**src/rtl/debounce_bank.sv**
```systemverilog
// debounce_bank: per-channel 2-FF synchroniser, debounce filter (leading- or
// trailing-edge) and edge detector, with a shared tick prescaler and a sticky
// per-channel event register that a CPU can poll and clear.
module debounce_bank #(
    parameter int                  CHANNELS = 4,
    parameter int                  PRESCALE = 1000,
    parameter int                  DELAY    = 1500,
    parameter string               MODE     = "LEADING",
    parameter logic [CHANNELS-1:0] INIT     = {CHANNELS{1'b0}}
) (
    input  logic                clk,
    input  logic                reset,
    input  logic [CHANNELS-1:0] in_data,
    output logic [CHANNELS-1:0] level,
    output logic [CHANNELS-1:0] rise,
    output logic [CHANNELS-1:0] fall,
    output logic                any_change,
    output logic [CHANNELS-1:0] ev_pending,
    input  logic [CHANNELS-1:0] ev_clr
);

    localparam int          PW        = (PRESCALE > 1) ? $clog2(PRESCALE) : 1;
    localparam int          CW        = $clog2(DELAY + 1);
    localparam logic [PW-1:0] PRESC_MAX = PW'(PRESCALE - 1);
    localparam logic [CW-1:0] DELAY_C   = CW'(DELAY);
    localparam bit          TRAILING  = (MODE == "TRAILING");

    logic [PW-1:0]       presc_q, presc_d;
    logic                tick_s;
    logic [CHANNELS-1:0] sync1_q;
    logic [CHANNELS-1:0] s_q;
    logic [CHANNELS-1:0] prev_q, prev_d;
    logic [CHANNELS-1:0] level_q, level_d;
    logic [CHANNELS-1:0] rise_q, rise_d;
    logic [CHANNELS-1:0] fall_q, fall_d;
    logic [CHANNELS-1:0] ev_q, ev_d;
    logic [CW-1:0]       cnt_q [CHANNELS];
    logic [CW-1:0]       cnt_d [CHANNELS];

    // Shared prescaler: counts 0..PRESCALE-1 and flags the last count as a tick.
    // With PRESCALE=1 the counter is pinned at 0, so tick is permanently high.
    always_comb begin
        tick_s  = 1'b0;
        presc_d = presc_q + PW'(1);
        if (presc_q == PRESC_MAX) begin
            tick_s  = 1'b1;
            presc_d = {PW{1'b0}};
        end else begin
            tick_s  = 1'b0;
        end
    end

    // Per-channel debounce filter: decides the next level, lockout/stability
    // counter and the one-cycle edge pulses that accompany a level change.
    always_comb begin
        prev_d  = s_q;
        level_d = level_q;
        rise_d  = {CHANNELS{1'b0}};
        fall_d  = {CHANNELS{1'b0}};
        for (int i = 0; i < CHANNELS; i++) begin
            cnt_d[i] = cnt_q[i];
            if (TRAILING) begin
                // Any movement restarts the stability window.
                if (s_q[i] != prev_q[i]) begin
                    cnt_d[i] = DELAY_C;
                end else if ((cnt_q[i] != {CW{1'b0}}) && tick_s) begin
                    cnt_d[i] = cnt_q[i] - CW'(1);
                end else if ((cnt_q[i] == {CW{1'b0}}) && (s_q[i] != level_q[i])) begin
                    level_d[i] = s_q[i];
                    rise_d[i]  = s_q[i];
                    fall_d[i]  = ~s_q[i];
                end else begin
                    cnt_d[i] = cnt_q[i];
                end
            end else begin
                // Accept immediately, then ignore the pin until the lockout expires.
                if ((cnt_q[i] == {CW{1'b0}}) && (s_q[i] != level_q[i])) begin
                    level_d[i] = s_q[i];
                    rise_d[i]  = s_q[i];
                    fall_d[i]  = ~s_q[i];
                    cnt_d[i]   = DELAY_C;
                end else if ((cnt_q[i] != {CW{1'b0}}) && tick_s) begin
                    cnt_d[i] = cnt_q[i] - CW'(1);
                end else begin
                    cnt_d[i] = cnt_q[i];
                end
            end
        end
    end

    // Sticky event flags: a pulse in the current cycle beats a simultaneous clear.
    always_comb begin
        ev_d = (ev_q & ~ev_clr) | rise_q | fall_q;
    end

    // State registers with synchronous reset; synchronisers and level restart at INIT.
    always_ff @(posedge clk) begin
        if (reset) begin
            presc_q <= {PW{1'b0}};
            sync1_q <= INIT;
            s_q     <= INIT;
            prev_q  <= INIT;
            level_q <= INIT;
            rise_q  <= {CHANNELS{1'b0}};
            fall_q  <= {CHANNELS{1'b0}};
            ev_q    <= {CHANNELS{1'b0}};
            for (int i = 0; i < CHANNELS; i++) begin
                cnt_q[i] <= {CW{1'b0}};
            end
        end else begin
            presc_q <= presc_d;
            sync1_q <= in_data;
            s_q     <= sync1_q;
            prev_q  <= prev_d;
            level_q <= level_d;
            rise_q  <= rise_d;
            fall_q  <= fall_d;
            ev_q    <= ev_d;
            for (int i = 0; i < CHANNELS; i++) begin
                cnt_q[i] <= cnt_d[i];
            end
        end
    end

    assign level      = level_q;
    assign rise       = rise_q;
    assign fall       = fall_q;
    assign ev_pending = ev_q;
    assign any_change = |(rise_q | fall_q);

endmodule

```
**config.mk**
```make
export PLATFORM = asap7
export DESIGN_NAME = debounce_bank
export DESIGN_NICKNAME = d
export VERILOG_FILES = /design/src/rtl/debounce_bank.sv
export SDC_FILE = /design/constraint.sdc
export NUM_CORES = 1
export LEC_CHECK = 0
export ABC_AREA = 1
export BUFFER_PORTS_ARGS = -buffer_cell BUFx4_ASAP7_75t_R
export CAP_MARGIN = 40
export CORE_ASPECT_RATIO = 0.9
export CORE_MARGIN = 1
export CORE_UTILIZATION = 35
export CORNER = BC
export DETAILED_ROUTE_END_ITERATION = 8
export GPL_ROUTABILITY_DRIVEN = 0
export MAX_ROUTING_LAYER = M5
export PLACE_DENSITY = 0.62
export SETUP_SLACK_MARGIN = 30.0
export SLEW_MARGIN = 20
export SYNTH_ARGS = -nofsm -noshare
export SYNTH_HDL_FRONTEND = slang
export SYNTH_SLANG_ARGS = --single-unit
export TNS_END_PERCENT = 5
```
**constraint.sdc**
```tcl
# times in ps, capacitances in fF
create_clock -name clk -period 180 [get_ports clk]
set_input_delay 18 -clock clk [delete_from_list [all_inputs] [get_ports clk]]
set_output_delay 18 -clock clk [all_outputs]
set_load 0.5 [all_outputs]
```
---- Word level (Yosys, flattened, before mapping) ----
Memories as Yosys holds them, arrays and structs flattened.
Cells that the tools add are included.
word-level totals
  bits in registers ....................... 34
  bits in writable memories ............... 44
  output and inout bits ................... 17
  word-level logic and storage cells ...... 82
  memories kept ........................... 1
memories
  memory  words  width  rd ports  clocked after Yosys merged registers in  wr ports  line  RTL
  cnt_q   4      11     4         0                                        4         37    logic [CW-1:0] cnt_q [CHANNELS];
operators by class
  add/subtract/negate cells ............... 5
  eq/ne operators ......................... 5
  mux-type cells .......................... 16
  bitwise gates (word level) .............. 17
  reductions and logical operators ........ 22
operators with widths
  operator               count
  $mux 11                12
  $logic_not 11->1       4
  $reduce_bool 11->1     4
  $sub 11x1->11 const B  4
  $or 4x4->4             3
  $add 10x1->10 const B  1
  $eq 10x10->1 const B   1
  $reduce_or 2->1        5
  $logic_and 1x1->1      8
  $not 1->1              8
  $and 4x4->4            1
  $mux 1                 4
  $ne 1x1->1             4
  $not 4->4              1
  $or 1x1->1             4
  $reduce_or 4->1        1

---- Longest topological paths before layout ----
Gate-level depths: netlist (run 1).
  depth in word-level cells ............... 6
  depth in mapped cells ................... 8

---- Least setup slack after synthesis (run 1) ----
OpenSTA, ideal clock, no wires.
  path kind ............................... register -> register
  from .................................... register presc_q[5]
  to ...................................... memory cnt_q[3][3] (netlist name)
  data arrival time ....................... 169.5 ps
  data required time ...................... 164.9 ps
  path slack .............................. -4.5 ps
  stages on the path, launching flop included .. 8
  clock period less this slack ............ 184.5 ps
  cell sequence ........................... DFFHQNx1 NOR2x1 NAND2x1 NOR2x1 NAND2x2 NOR2x2 AO21x1 NOR2x2
RTL lines
  element                 line  RTL
  start, declared         28    logic [PW-1:0] presc_q, presc_d;
  start signal, assigned  99    presc_q <= {PW{1'b0}};
  start signal, assigned  111   presc_q <= presc_d;
  end, declared           37

---- Worst setup path in the final report (run 1) ----
  from .................................... register fall_q[3] (netlist: fall[3])
  to ...................................... output port any_change
between the ends
  word-level cells in the longest chain between the ends .. 2
RTL lines
  element                 line  RTL
  start, declared         35    logic [CHANNELS-1:0] fall_q, fall_d;
  start signal, assigned  105   fall_q <= {CHANNELS{1'b0}};
  start signal, assigned  117   fall_q <= fall_d;
  $or 4x4->4              129   assign any_change = |(rise_q | fall_q);
  $reduce_or 4->1         129
  end, declared           17    output logic any_change,
No other way between the ends.

==> impl_metrics.csv, run 1 <==
group,metric,value,unit
die,die_h,14.9,um
pwr,switching_share,31.6,%
synth,synth_cell_type_count,30,
job,cap_viol_max_count,0,
die,initial_core_util,35.5,%
pwr,vdd_ir_drop_max,7.50,mV
synth,ys_ff_latch,78,
global_route,grt_overflow,0,
routing,drtAntennaViolNets,0,
critical_path,path_class,"reg -> out",
critical_path,reg2reg_slack,-5,ps
synth,synthCells,494,
timing,max_slew_margin,75.0,%
cells_and_area,layout-drive-gt1-share,35.2,%
pwr,clockPowerShare,32.1,%
clocking,clockRootBuffer,"BUFx4",
clocking,clk_pin_slew,20,ps
cells_and_area,nets,618,
global_route,grt_pass1_wl,1960,um
clocking,clkLatencyLatePin,50,ps
critical_path,cp_max_fo,2,
timing,fmaxAchievable,5200,MHz
cells_and_area,area_growth,26.0,%
run_status,violations,"negative setup slack",
die,io_pins,27,
routing,wl_per_cell,1.64,um
run_status,status,"finished, violations left",
pwr,power,1.92,mW
timing,fin_skew,3.50,ps
clocking,cts_tree,"done",
pwr,power_frac_comb,30.2,%
routing,dr_total_vias,4311,
die,die_x,16.3,um
min_path,min_path_cells,4,
synth,seq_area_frac_synth,35.4,%
critical_path,crit_path_max_incr_delay,41,ps
synth,postSynthAreaPerCell,0.130,sq um
routing,wirelength,1160,um
timing,holdWs,4.96,ps
routing,post-route-drc-count,0,
placed_design,io_buffers,26,
routing,drt_iter0_drc,93,
pwr,p_leak,59.9,nW
global_route,grt_util_all_layers,8.03,%
min_path,worstHoldStart,"ev_clr[3]",
clocking,cts_max_level,3,
synth,synth_nets,504,
timing,rsz0062_at_grt,"true",
pwr,p_int,1.31,mW
clocking,cts_sinks,78,
routing,drt-pass1-iter-count,3,
timing,period_share,107,%
timing,fin_crit,192,ps
die,rows,47,
timing,setup_viol,8,
clocking,clk_path_buf_depth,2,
cells_and_area,antennaDiodeCount,0,
critical_path,start_kind,"flop",
routing,avgViaCountPerCell,6.10,
critical_path,slowest_stage,"DFFHQNx1",
critical_path,end_kind,"primary output",
min_path,hold_end,"ev_pending[3]$_SDFF_PP0_",
pwr,p_sw,0.606,mW
timing,setup_ws,-12.5,ps
timing,hold_violations,0,
critical_path,critPathArrivalTime,174,ps
critical_path,crit_chain,"INVx1 -> OR4x1 -> OR5x1 -> BUFx4f",
timing,tightestPinTransition,80.1,ps
critical_path,reg2reg_depth,8,
min_path,hold_class,"in -> reg",
global_route,grt_pass1_vias,4280,
pwr,p_seq_share,37.7,%
synth,syn_area,64.3,sq um
global_route,grt_max_degree,18,
clocking,cts_buffers,9,
synth,yosys_warnings,1,
die,dieArea,242,sq um
critical_path,rr_startpoint,"cnt_q[3][5]$_SDFFE_PP0P_",
pwr,p_per_area,23700,nW/um^2
die,core_area,181,sq um
critical_path,crit_required,162,ps
timing,drv_slew,0,
critical_path,r2r-end,"cnt_q[3][2]$_SDFFE_PP0P_",
placed_design,hpwl,857,um
[critical path, delay by kind of cell (launching register included)]
kind	cells	cell delay (ps)
simple gates	2	60
flops	1	41
buf+inv	2	23
[layout by cell type (no fill, tap or decap), drive strengths merged, types with 2 or more instances in the layout]
cell type,n
BUF,126
DFFHQN,78
NAND2,78
INV,77
NOR2,60
AOI21,52
OAI21,31
NAND3,25
AO21,23
XOR2,19
AND3,13
AND4,7
OR4,5
OA211,4
AND2,4
OA21,3
OAI22,3
OR2,2
[cells in the mapped netlist]
master / count / share of area, %
AND4x1: 6 / 0.95
OAI22x1: 3 / 0.68
INVx2: 3 / 0.27
OA21x2: 3 / 0.48
DFFHQNx1: 78 / 35
INVx1: 70 / 4.8
BUFx6f: 1 / 0.23
NAND2x2: 14 / 3.2
NAND3x2: 1 / 0.45
OR2x2: 2 / 0.27
AND3x4: 3 / 0.95
AOI21x1: 52 / 9.4
AO21x1: 23 / 3.1
NOR2x1: 47 / 6.4
OR3x1: 1 / 0.14
AND2x2: 4 / 0.54
OR4x1: 5 / 0.79
AND4x2: 1 / 0.18
BUFx3: 2 / 0.27
NAND2x1: 63 / 8.6
AND3x1: 10 / 1.4
OR5x1: 1 / 0.18
OA211x2: 4 / 0.73
OAI21x1: 31 / 5.6
NAND3x1: 24 / 6.0
BUFx4f: 1 / 0.18
BUFx2: 8 / 0.91
NOR2x2: 13 / 2.9
XOR2x2: 19 / 4.7
NOR3x1: 1 / 0.25
[cell type report]
cell class / instances / area [sq um]
clock inverters: 4 / 0.335
inverters: 73 / 3.30
fillers: 860 / 99.9
well taps: 94 / 2.74
clock buffers: 12 / 2.23
repair buffers: 114 / 11.0
multi-input cells: 332 / 38.6
flip-flops and latches: 78 / 22.7
[routing by layer]
layer	routed length, um	vias up	part of all wire (%)	global-route usage, %
M1	-	1813	-	-
M2	495	2360	43	13.8
M3	582	110	50	12.5
M4	59	28	5.1	2.22
M5	24	0	2.1	1.55
M6	0	0	0	-
M7	0	-	0	-
[logic make-up after synthesis]
family                 share of synthesized area [%]
AND/OR/NAND/NOR                                 33.2
flip-flops                                      35.4
AO/OA/AOI/OAI                                   20.1
buffers and inverters                           6.62
XOR/XNOR                                        4.74
[how the worst max path moves through the flow]
stage	from	slack, ps	end
after floorplan	presc_q[0]$_SDFF_PP0_	-4	cnt_q[3][3]$_SDFFE_PP0P_
after global placement	cnt_q[3][5]$_SDFFE_PP0P_	-1	cnt_q[3][3]$_SDFFE_PP0P_
after detailed placement	cnt_q[2][1]$_SDFFE_PP0P_	-1	cnt_q[2][1]$_SDFFE_PP0P_
after CTS	fall[3]$_SDFF_PP0_	-15	any_change
after global routing	fall[3]$_SDFF_PP0_	-21	any_change
final	fall[3]$_SDFF_PP0_	-12	any_change
[repair_timing]
action	4_1_cts	5_1_grt
hold endpoints to repair	15	2
hold buffers	13	1
endpoints found under the setup margin	65	66
pin swaps	108	71
gates cloned	1	0
setup buffers	10	11
resized for setup	26	4
[sequential cells by signal, summed over array words and instances (netlist names)]
signal and count:
rise 4, fall 4, cnt_q 44, level 4, presc_q 10, prev_d 4
sync1_q 4, ev_pending 4
[power groups by stage]
stage	Sequential, mW	Combinational, mW	Clock, mW
after floorplan	0.751	0.436	0
final	0.722	0.579	0.616
after CTS	0.721	0.568	0.624
after global placement	0.748	0.520	0
after global routing	0.723	0.602	0.643
after detailed placement	0.749	0.524	0
[stage by stage]
step           TNS, ps  instances  instance area (sq um)  util, %  setup WS, ps
2_1_floorplan    -3.62        494                   64.3        -         -3.62
3_3_place_gp     -5.33        655                   73.7     40.7         -1.17
3_5_place_dp     -5.65        655                   73.7     40.7        -0.960
4_1_cts          -14.8        695                   79.8     44.1         -14.8
5_1_grt           -116        707                   81.0     44.8         -20.5
6_report         -26.9        707                   81.0     44.8         -12.5
No activity file was read; power rests on OpenSTA's default activity.
==> run 2, diff against run 1 <==
PLACE_DENSITY = 0.6   (was 0.62)
clock period = 235 ps   (was 180 ps; I/O delays follow)
==> run 2 against run 1 <==
Net effect:
- the flow now finishes without violations
- critical endpoint is now cnt_q[1][8]$_SDFFE_PP0P_
- flip-flop and latch count unchanged
- largest cell class unchanged
- total power decreased by 35%
- final cell count decreased by 11%
- sequential share of layout area increased by 3.8 points
- combinational power decreased by 36%
- global-route usage decreased by 0.33 points
- via count decreased by 7.8%
- sequential power decreased by 23%
==> impl_metrics.csv, run 2 (same netlist as run 1, synthesis figures left out) <==
group,metric,value,unit
run_status,status,"finished, final reports clean",
pwr,vdd_ir_drop_max,4.38,mV
min_path,hold_end,"cnt_q[3][10]$_SDFFE_PP0P_",
clocking,cts_max_level,3,
critical_path,crit_path_max_incr_delay,51,ps
die,rows,47,
timing,rsz0062_at_grt,"true",
global_route,grt_pass1_vias,3988,
critical_path,crit_buf_inv,1,
routing,wl_per_cell,1.73,um
routing,wirelength,1090,um
timing,max_slew_margin,74.3,%
critical_path,reg2reg_slack,37,ps
clocking,clkLatencyLatePin,48,ps
min_path,min_path_cells,2,
cells_and_area,fill_cells,839,
pwr,p_leak,46.5,nW
clocking,cts_tree,"done",
placed_design,io_buffers,26,
critical_path,end_kind,"flop",
pwr,power,1.25,mW
cells_and_area,layout-drive-gt1-share,22.7,%
cells_and_area,reg.largest.list,"cnt_q: 44 flops, presc_q: 10 flops",
min_path,worstHoldStart,"reset",
cells_and_area,antennaDiodeCount,0,
cells_and_area,area_growth,11.1,%
die,die_x,16.3,um
critical_path,start_kind,"flop",
global_route,grt_use_m2,13.4,%
clocking,clockRootBuffer,"BUFx4",
critical_path,reg2reg_depth,7,
timing,setup_ws,36.8,ps
routing,dr_total_vias,3976,
die,initial_core_util,35.5,%
routing,drtAntennaViolNets,0,
global_route,grt_overflow,0,
die,die_h,14.9,um
clocking,cts_buffers,9,
timing,drv_slew,0,
timing,setup_viol,0,
timing,fmaxAchievable,5050,MHz
clocking,clk_path_buf_depth,2,
clocking,cts_sinks,78,
critical_path,r2r-end,"cnt_q[1][8]$_SDFFE_PP0P_",
global_route,grt_util_all_layers,7.70,%
min_path,hold_class,"in -> reg",
die,dieArea,242,sq um
global_route,top_usage_layer,"M2",
timing,fin_crit,198,ps
routing,drt-pass1-iter-count,3,
critical_path,crit_required,270,ps
cells_and_area,final_common_cell,"DFFHQNx1",
timing,setup_tns,0,ps
timing,tightestPinTransition,82.1,ps
pwr,p_per_area,17600,nW/um^2
cells_and_area,most-common-layout-cells,"DFFHQNx1, INVx1, NAND2x1, AOI21x1, NOR2x1",
placed_design,place_ws,32.1,ps
global_route,grt_max_degree,24,
placed_design,place_area,69.0,sq um
critical_path,rr_startpoint,"presc_q[5]$_SDFF_PP0_",
global_route,grt_use_m4,2.23,%
routing,drt_iter0_drc,69,
die,io_pins,27,
routing,post-route-drc-count,0,
cells_and_area,largest_register_ffs,44,
timing,fin_skew,3.11,ps
die,core_area,181,sq um
critical_path,critPathArrivalTime,233,ps
cells_and_area,nets,544,
critical_path,critical_path.top_delay_family,"simple AND/OR/NAND/NOR gates",
timing,hold_violations,0,
critical_path,crit_chain,"NOR2x1 -> NAND3x1 -> NOR2x2 -> NAND2x1 -> BUFx3 -> NAND3x1 -> AOI21x1",
critical_path,crit_top_cell,"NAND3x1",
clocking,clk_pin_slew,19,ps
global_route,grt_pass1_wl,1860,um
timing,period_share,84.3,%
routing,avgViaCountPerCell,6.30,
critical_path,cp_max_fo,12,
cells_and_area,top_register,"cnt_q",
job,cap_viol_max_count,0,
critical_path,path_class,"reg -> reg",
placed_design,hpwl,799,um
critical_path,slowest_stage,"DFFHQNx1",
global_route,use_m3,11.6,%
cells_and_area,final_cell_area,71.4,sq um
run 2: report_power, final:
group	internal [mW]	total [mW]	switching (mW)
Clock	0.156	0.325	0.169
Sequential	0.536	0.558	0.0220
Combinational	0.152	0.372	0.220
Total	0.844	1.25	0.410
run 2: metal layers:
| layer | up-vias | wire length (um) |
|---|---|---|
| M4 | 28 | 64 |
| M6 | 0 | 0 |
| M5 | 0 | 28 |
| M2 | 2164 | 464 |
| M1 | 1667 | - |
| M7 | - | 0 |
| M3 | 117 | 536 |
run 2: metrics by stage:
step           util, %  hold slack [ps]  instances
2_1_floorplan        -             25.7        494
3_3_place_gp      38.1             33.2        606
3_5_place_dp      38.1             33.1        606
4_1_cts           39.2            0.234        626
5_1_grt           39.5            0.297        631
6_report          39.5             2.20        631
run 2: area by class of cell:
type                            instances  area [sq um]  area share (%)
Clock buffer                           14          1.57            2.20
Tap cell                               94          2.74            3.84
Multi-Input combinational cell        331          37.3            52.2
Sequential cell                        78          22.7            31.8
Inverter                               73          3.24            4.53
Timing Repair Buffer                   41          3.85            5.39
run 2: timing repair:
action / 4_1_cts / 5_1_grt
endpoints found under the setup margin: 0 / 27
endpoints found under the hold margin: 6 / 3
setup buffers: 0 / 2
gates resized for setup: 0 / 1
hold buffers: 6 / 3
run 2: worst max-delay path by stage:
stage,cells after the start,to,from,slack [ps]
floorplan,7,cnt_q[3][3]$_SDFFE_PP0P_,presc_q[5]$_SDFF_PP0_,50
global placement,7,cnt_q[3][3]$_SDFFE_PP0P_,presc_q[0]$_SDFF_PP0_,37
detailed placement,7,cnt_q[3][3]$_SDFFE_PP0P_,presc_q[0]$_SDFF_PP0_,32
CTS,4,any_change,rise[0]$_SDFF_PP0_,32
global route,4,any_change,fall[3]$_SDFF_PP0_,29
finish,7,cnt_q[1][8]$_SDFFE_PP0P_,presc_q[5]$_SDFF_PP0_,37
==> run 3, diff against run 2 <==
PLACE_DENSITY = 0.62   (was 0.6)
clock period = 170 ps   (was 235 ps; I/O delays follow)
==> run 3 against run 2 <==
Net effect:
- the run now ends with negative setup slack unresolved
- critical path depth is 3 lower
- worst hold slack better by 3.6 ps
- total power is 56% higher
- sequential share of layout area is 4.1 points lower
- first-iteration DRC count is 4.3% lower
- final area is 15% higher
- non-clock buffer count is 94 higher
- clock power is 70% higher
- flip-flop and latch count stayed put
- final cell count is 15% higher
- register-to-register slack worse by 45 ps
- utilization is 5.8 points higher
- critical endpoint is now any_change
- largest power group unchanged
==> impl_metrics.csv, run 3 (same netlist as run 1, synthesis figures left out) <==
group,metric,value,unit
global_route,grt_overflow,0,
timing,fin_skew,3.27,ps
cells_and_area,nets,639,
timing,drv_slew,0,
critical_path,start_kind,"flop",
critical_path,crit_start,"fall[3]$_SDFF_PP0_",
timing,holdWs,5.82,ps
critical_path,critPathArrivalTime,174,ps
pwr,p_per_area,23900,nW/um^2
global_route,top_usage_layer,"M2",
routing,dr_wl_m4,56,um
routing,post-route-drc-count,0,
timing,rsz0062_at_grt,"true",
clocking,clk_path_buf_depth,2,
global_route,grt_use_m4,2.25,%
placed_design,io_buffers,26,
critical_path,cp_max_fo,2,
cells_and_area,antennaDiodeCount,0,
run_status,violations,"negative setup slack",
timing,fmaxAchievable,5240,MHz
critical_path,path_class,"reg -> out",
timing,period_share,112,%
clocking,clkLatencyLatePin,48,ps
die,initial_core_util,35.5,%
cells_and_area,reg.largest.list,"cnt_q: 44 flops, presc_q: 10 flops",
critical_path,r2r-end,"cnt_q[3][2]$_SDFFE_PP0P_",
die,rows,47,
pwr,p_leak,61.6,nW
routing,wl_m3,574,um
routing,drtAntennaViolNets,0,
cells_and_area,layout-drive-gt1-share,36.7,%
cells_and_area,largest_register_ffs,44,
die,dieArea,242,sq um
critical_path,crit_required,153,ps
global_route,grt_pass1_wl,1960,um
routing,drt_iter0_drc,66,
global_route,grt_util_all_layers,7.98,%
global_route,grt_max_degree,18,
placed_design,hpwl,877,um
timing,max_slew_margin,76.1,%
cells_and_area,area_growth,27.4,%
cells_and_area,final_common_cell,"BUFx3",
pwr,power,1.96,mW
timing,tightestPinTransition,76.6,ps
critical_path,end_kind,"primary output",
cells_and_area,top_register,"cnt_q",
pwr,vdd_ir_drop_max,6.74,mV
die,die_x,16.3,um
routing,wl_per_cell,1.57,um
timing,setup_viol,25,
clocking,clk_pin_slew,18,ps
die,core_area,181,sq um
global_route,grt_pass1_vias,4379,
die,die_h,14.9,um
job,cap_viol_max_count,0,
cells_and_area,most-common-layout-cells,"BUFx3, DFFHQNx1, INVx1, NAND2x1, AOI21x1",
clocking,cts_sinks,78,
clocking,cts_max_level,3,
routing,drt-pass1-iter-count,3,
min_path,hold_class,"in -> reg",
clocking,cts_tree,"done",
timing,setup_ws,-20.7,ps
critical_path,rr_startpoint,"cnt_q[3][4]$_SDFFE_PP0P_",
routing,m2_length,491,um
global_route,use_m3,12.3,%
global_route,grt_use_m2,13.8,%
routing,avgViaCountPerCell,6.01,
clocking,cts_buffers,9,
die,io_pins,27,
routing,dr_total_vias,4368,
critical_path,critPathCapture,"any_change",
timing,fin_crit,191,ps
critical_path,reg2reg_depth,8,
timing,hold_violations,0,
routing,wirelength,1140,um
critical_path,reg2reg_slack,-9,ps
clocking,clockRootBuffer,"BUFx4",
run_status,status,"finished, violations left",
-- run 3: cell types whose count changed in the layout (fill, tap and decap cells not counted), moves of 2 or more --
cell,change
INVx2,+5
BUFx2,+5
NAND2x2,+4
NAND2x1,-3
NAND3x1,-2
INVx1,-6
NAND3x2,+2
BUFx4f,+2
INVx3,+2
BUFx3,+74
BUFx6f,+18
BUFx4,-7
-- run 3: worst min-delay path by stage --
| stage | startpoint | end | slack (ps) | cells after the start |
|---|---|---|---|---|
| final | ev_clr[3] | ev_pending[3]$_SDFF_PP0_ | 6 | 4 |
| after floorplan | in_data[0] | sync1_q[0]$_SDFF_PP0_ | 19 | 1 |
| after CTS | ev_clr[3] | ev_pending[3]$_SDFF_PP0_ | 4 | 4 |
| after global placement | sync1_q[3]$_SDFF_PP0_ | prev_d[3]$_SDFF_PP0_ | 33 | 1 |
| after global routing | ev_clr[2] | ev_pending[2]$_SDFF_PP0_ | 3 | 4 |
| after detailed placement | sync1_q[3]$_SDFF_PP0_ | prev_d[3]$_SDFF_PP0_ | 33 | 1 |
-- run 3: area by class of cell --
cell class | count | area (sq um)
multi-input cells | 332 | 37.9
inverters | 73 | 3.34
well taps | 94 | 2.74
clock inverters | 1 | 0.0729
flip-flops and latches | 78 | 22.7
repair buffers | 135 | 13.1
clock buffers | 14 | 2.01
fillers | 880 | 99.0
-- run 3: worst max-delay path, stage by stage (launching register included) --
cell and delay [ps]:
DFFHQNx1 40, INVx1 10, OR4x1 31, OR5x1 30
BUFx4f 14
-- run 3: per-layer routing --
layer,up-vias,part of all wire [%]
M7,-,0
M6,0,0
M5,0,1.9
M4,23,4.9
M3,130,50
M2,2358,43
M1,1857,-
-- run 3: report_power, final --
| part | total (mW) | internal, mW | switching [mW] |
|---|---|---|---|
| Sequential | 0.764 | 0.741 | 0.0225 |
| Combinational | 0.643 | 0.299 | 0.344 |
| Clock | 0.552 | 0.308 | 0.245 |
| Total | 1.96 | 1.35 | 0.612 |
-- run 3: repair_timing --
| item | 4_1_cts | 5_1_grt |
|---|---|---|
| pin swaps | 58 | 36 |
| gates cloned | 1 | 0 |
| hold buffers | 14 | 0 |
| setup buffers | 1 | 11 |
| setup endpoints to repair | 69 | 73 |
| endpoints found under the hold margin | 9 | 0 |
| resized for setup | 22 | 8 |
-- run 3: stage by stage --
step,std cells,utilization [%],setup slack [ps],setup TNS (ps),area (sq um)
2_1_floorplan,494,-,-13.6,-164,64.3
3_3_place_gp,685,42.3,-6.15,-162,76.6
3_5_place_dp,685,42.3,-8.44,-245,76.6
4_1_cts,716,44.6,-22.6,-59.8,80.7
5_1_grt,727,45.3,-27.6,-325,81.9
6_report,727,45.3,-20.7,-88.4,81.9
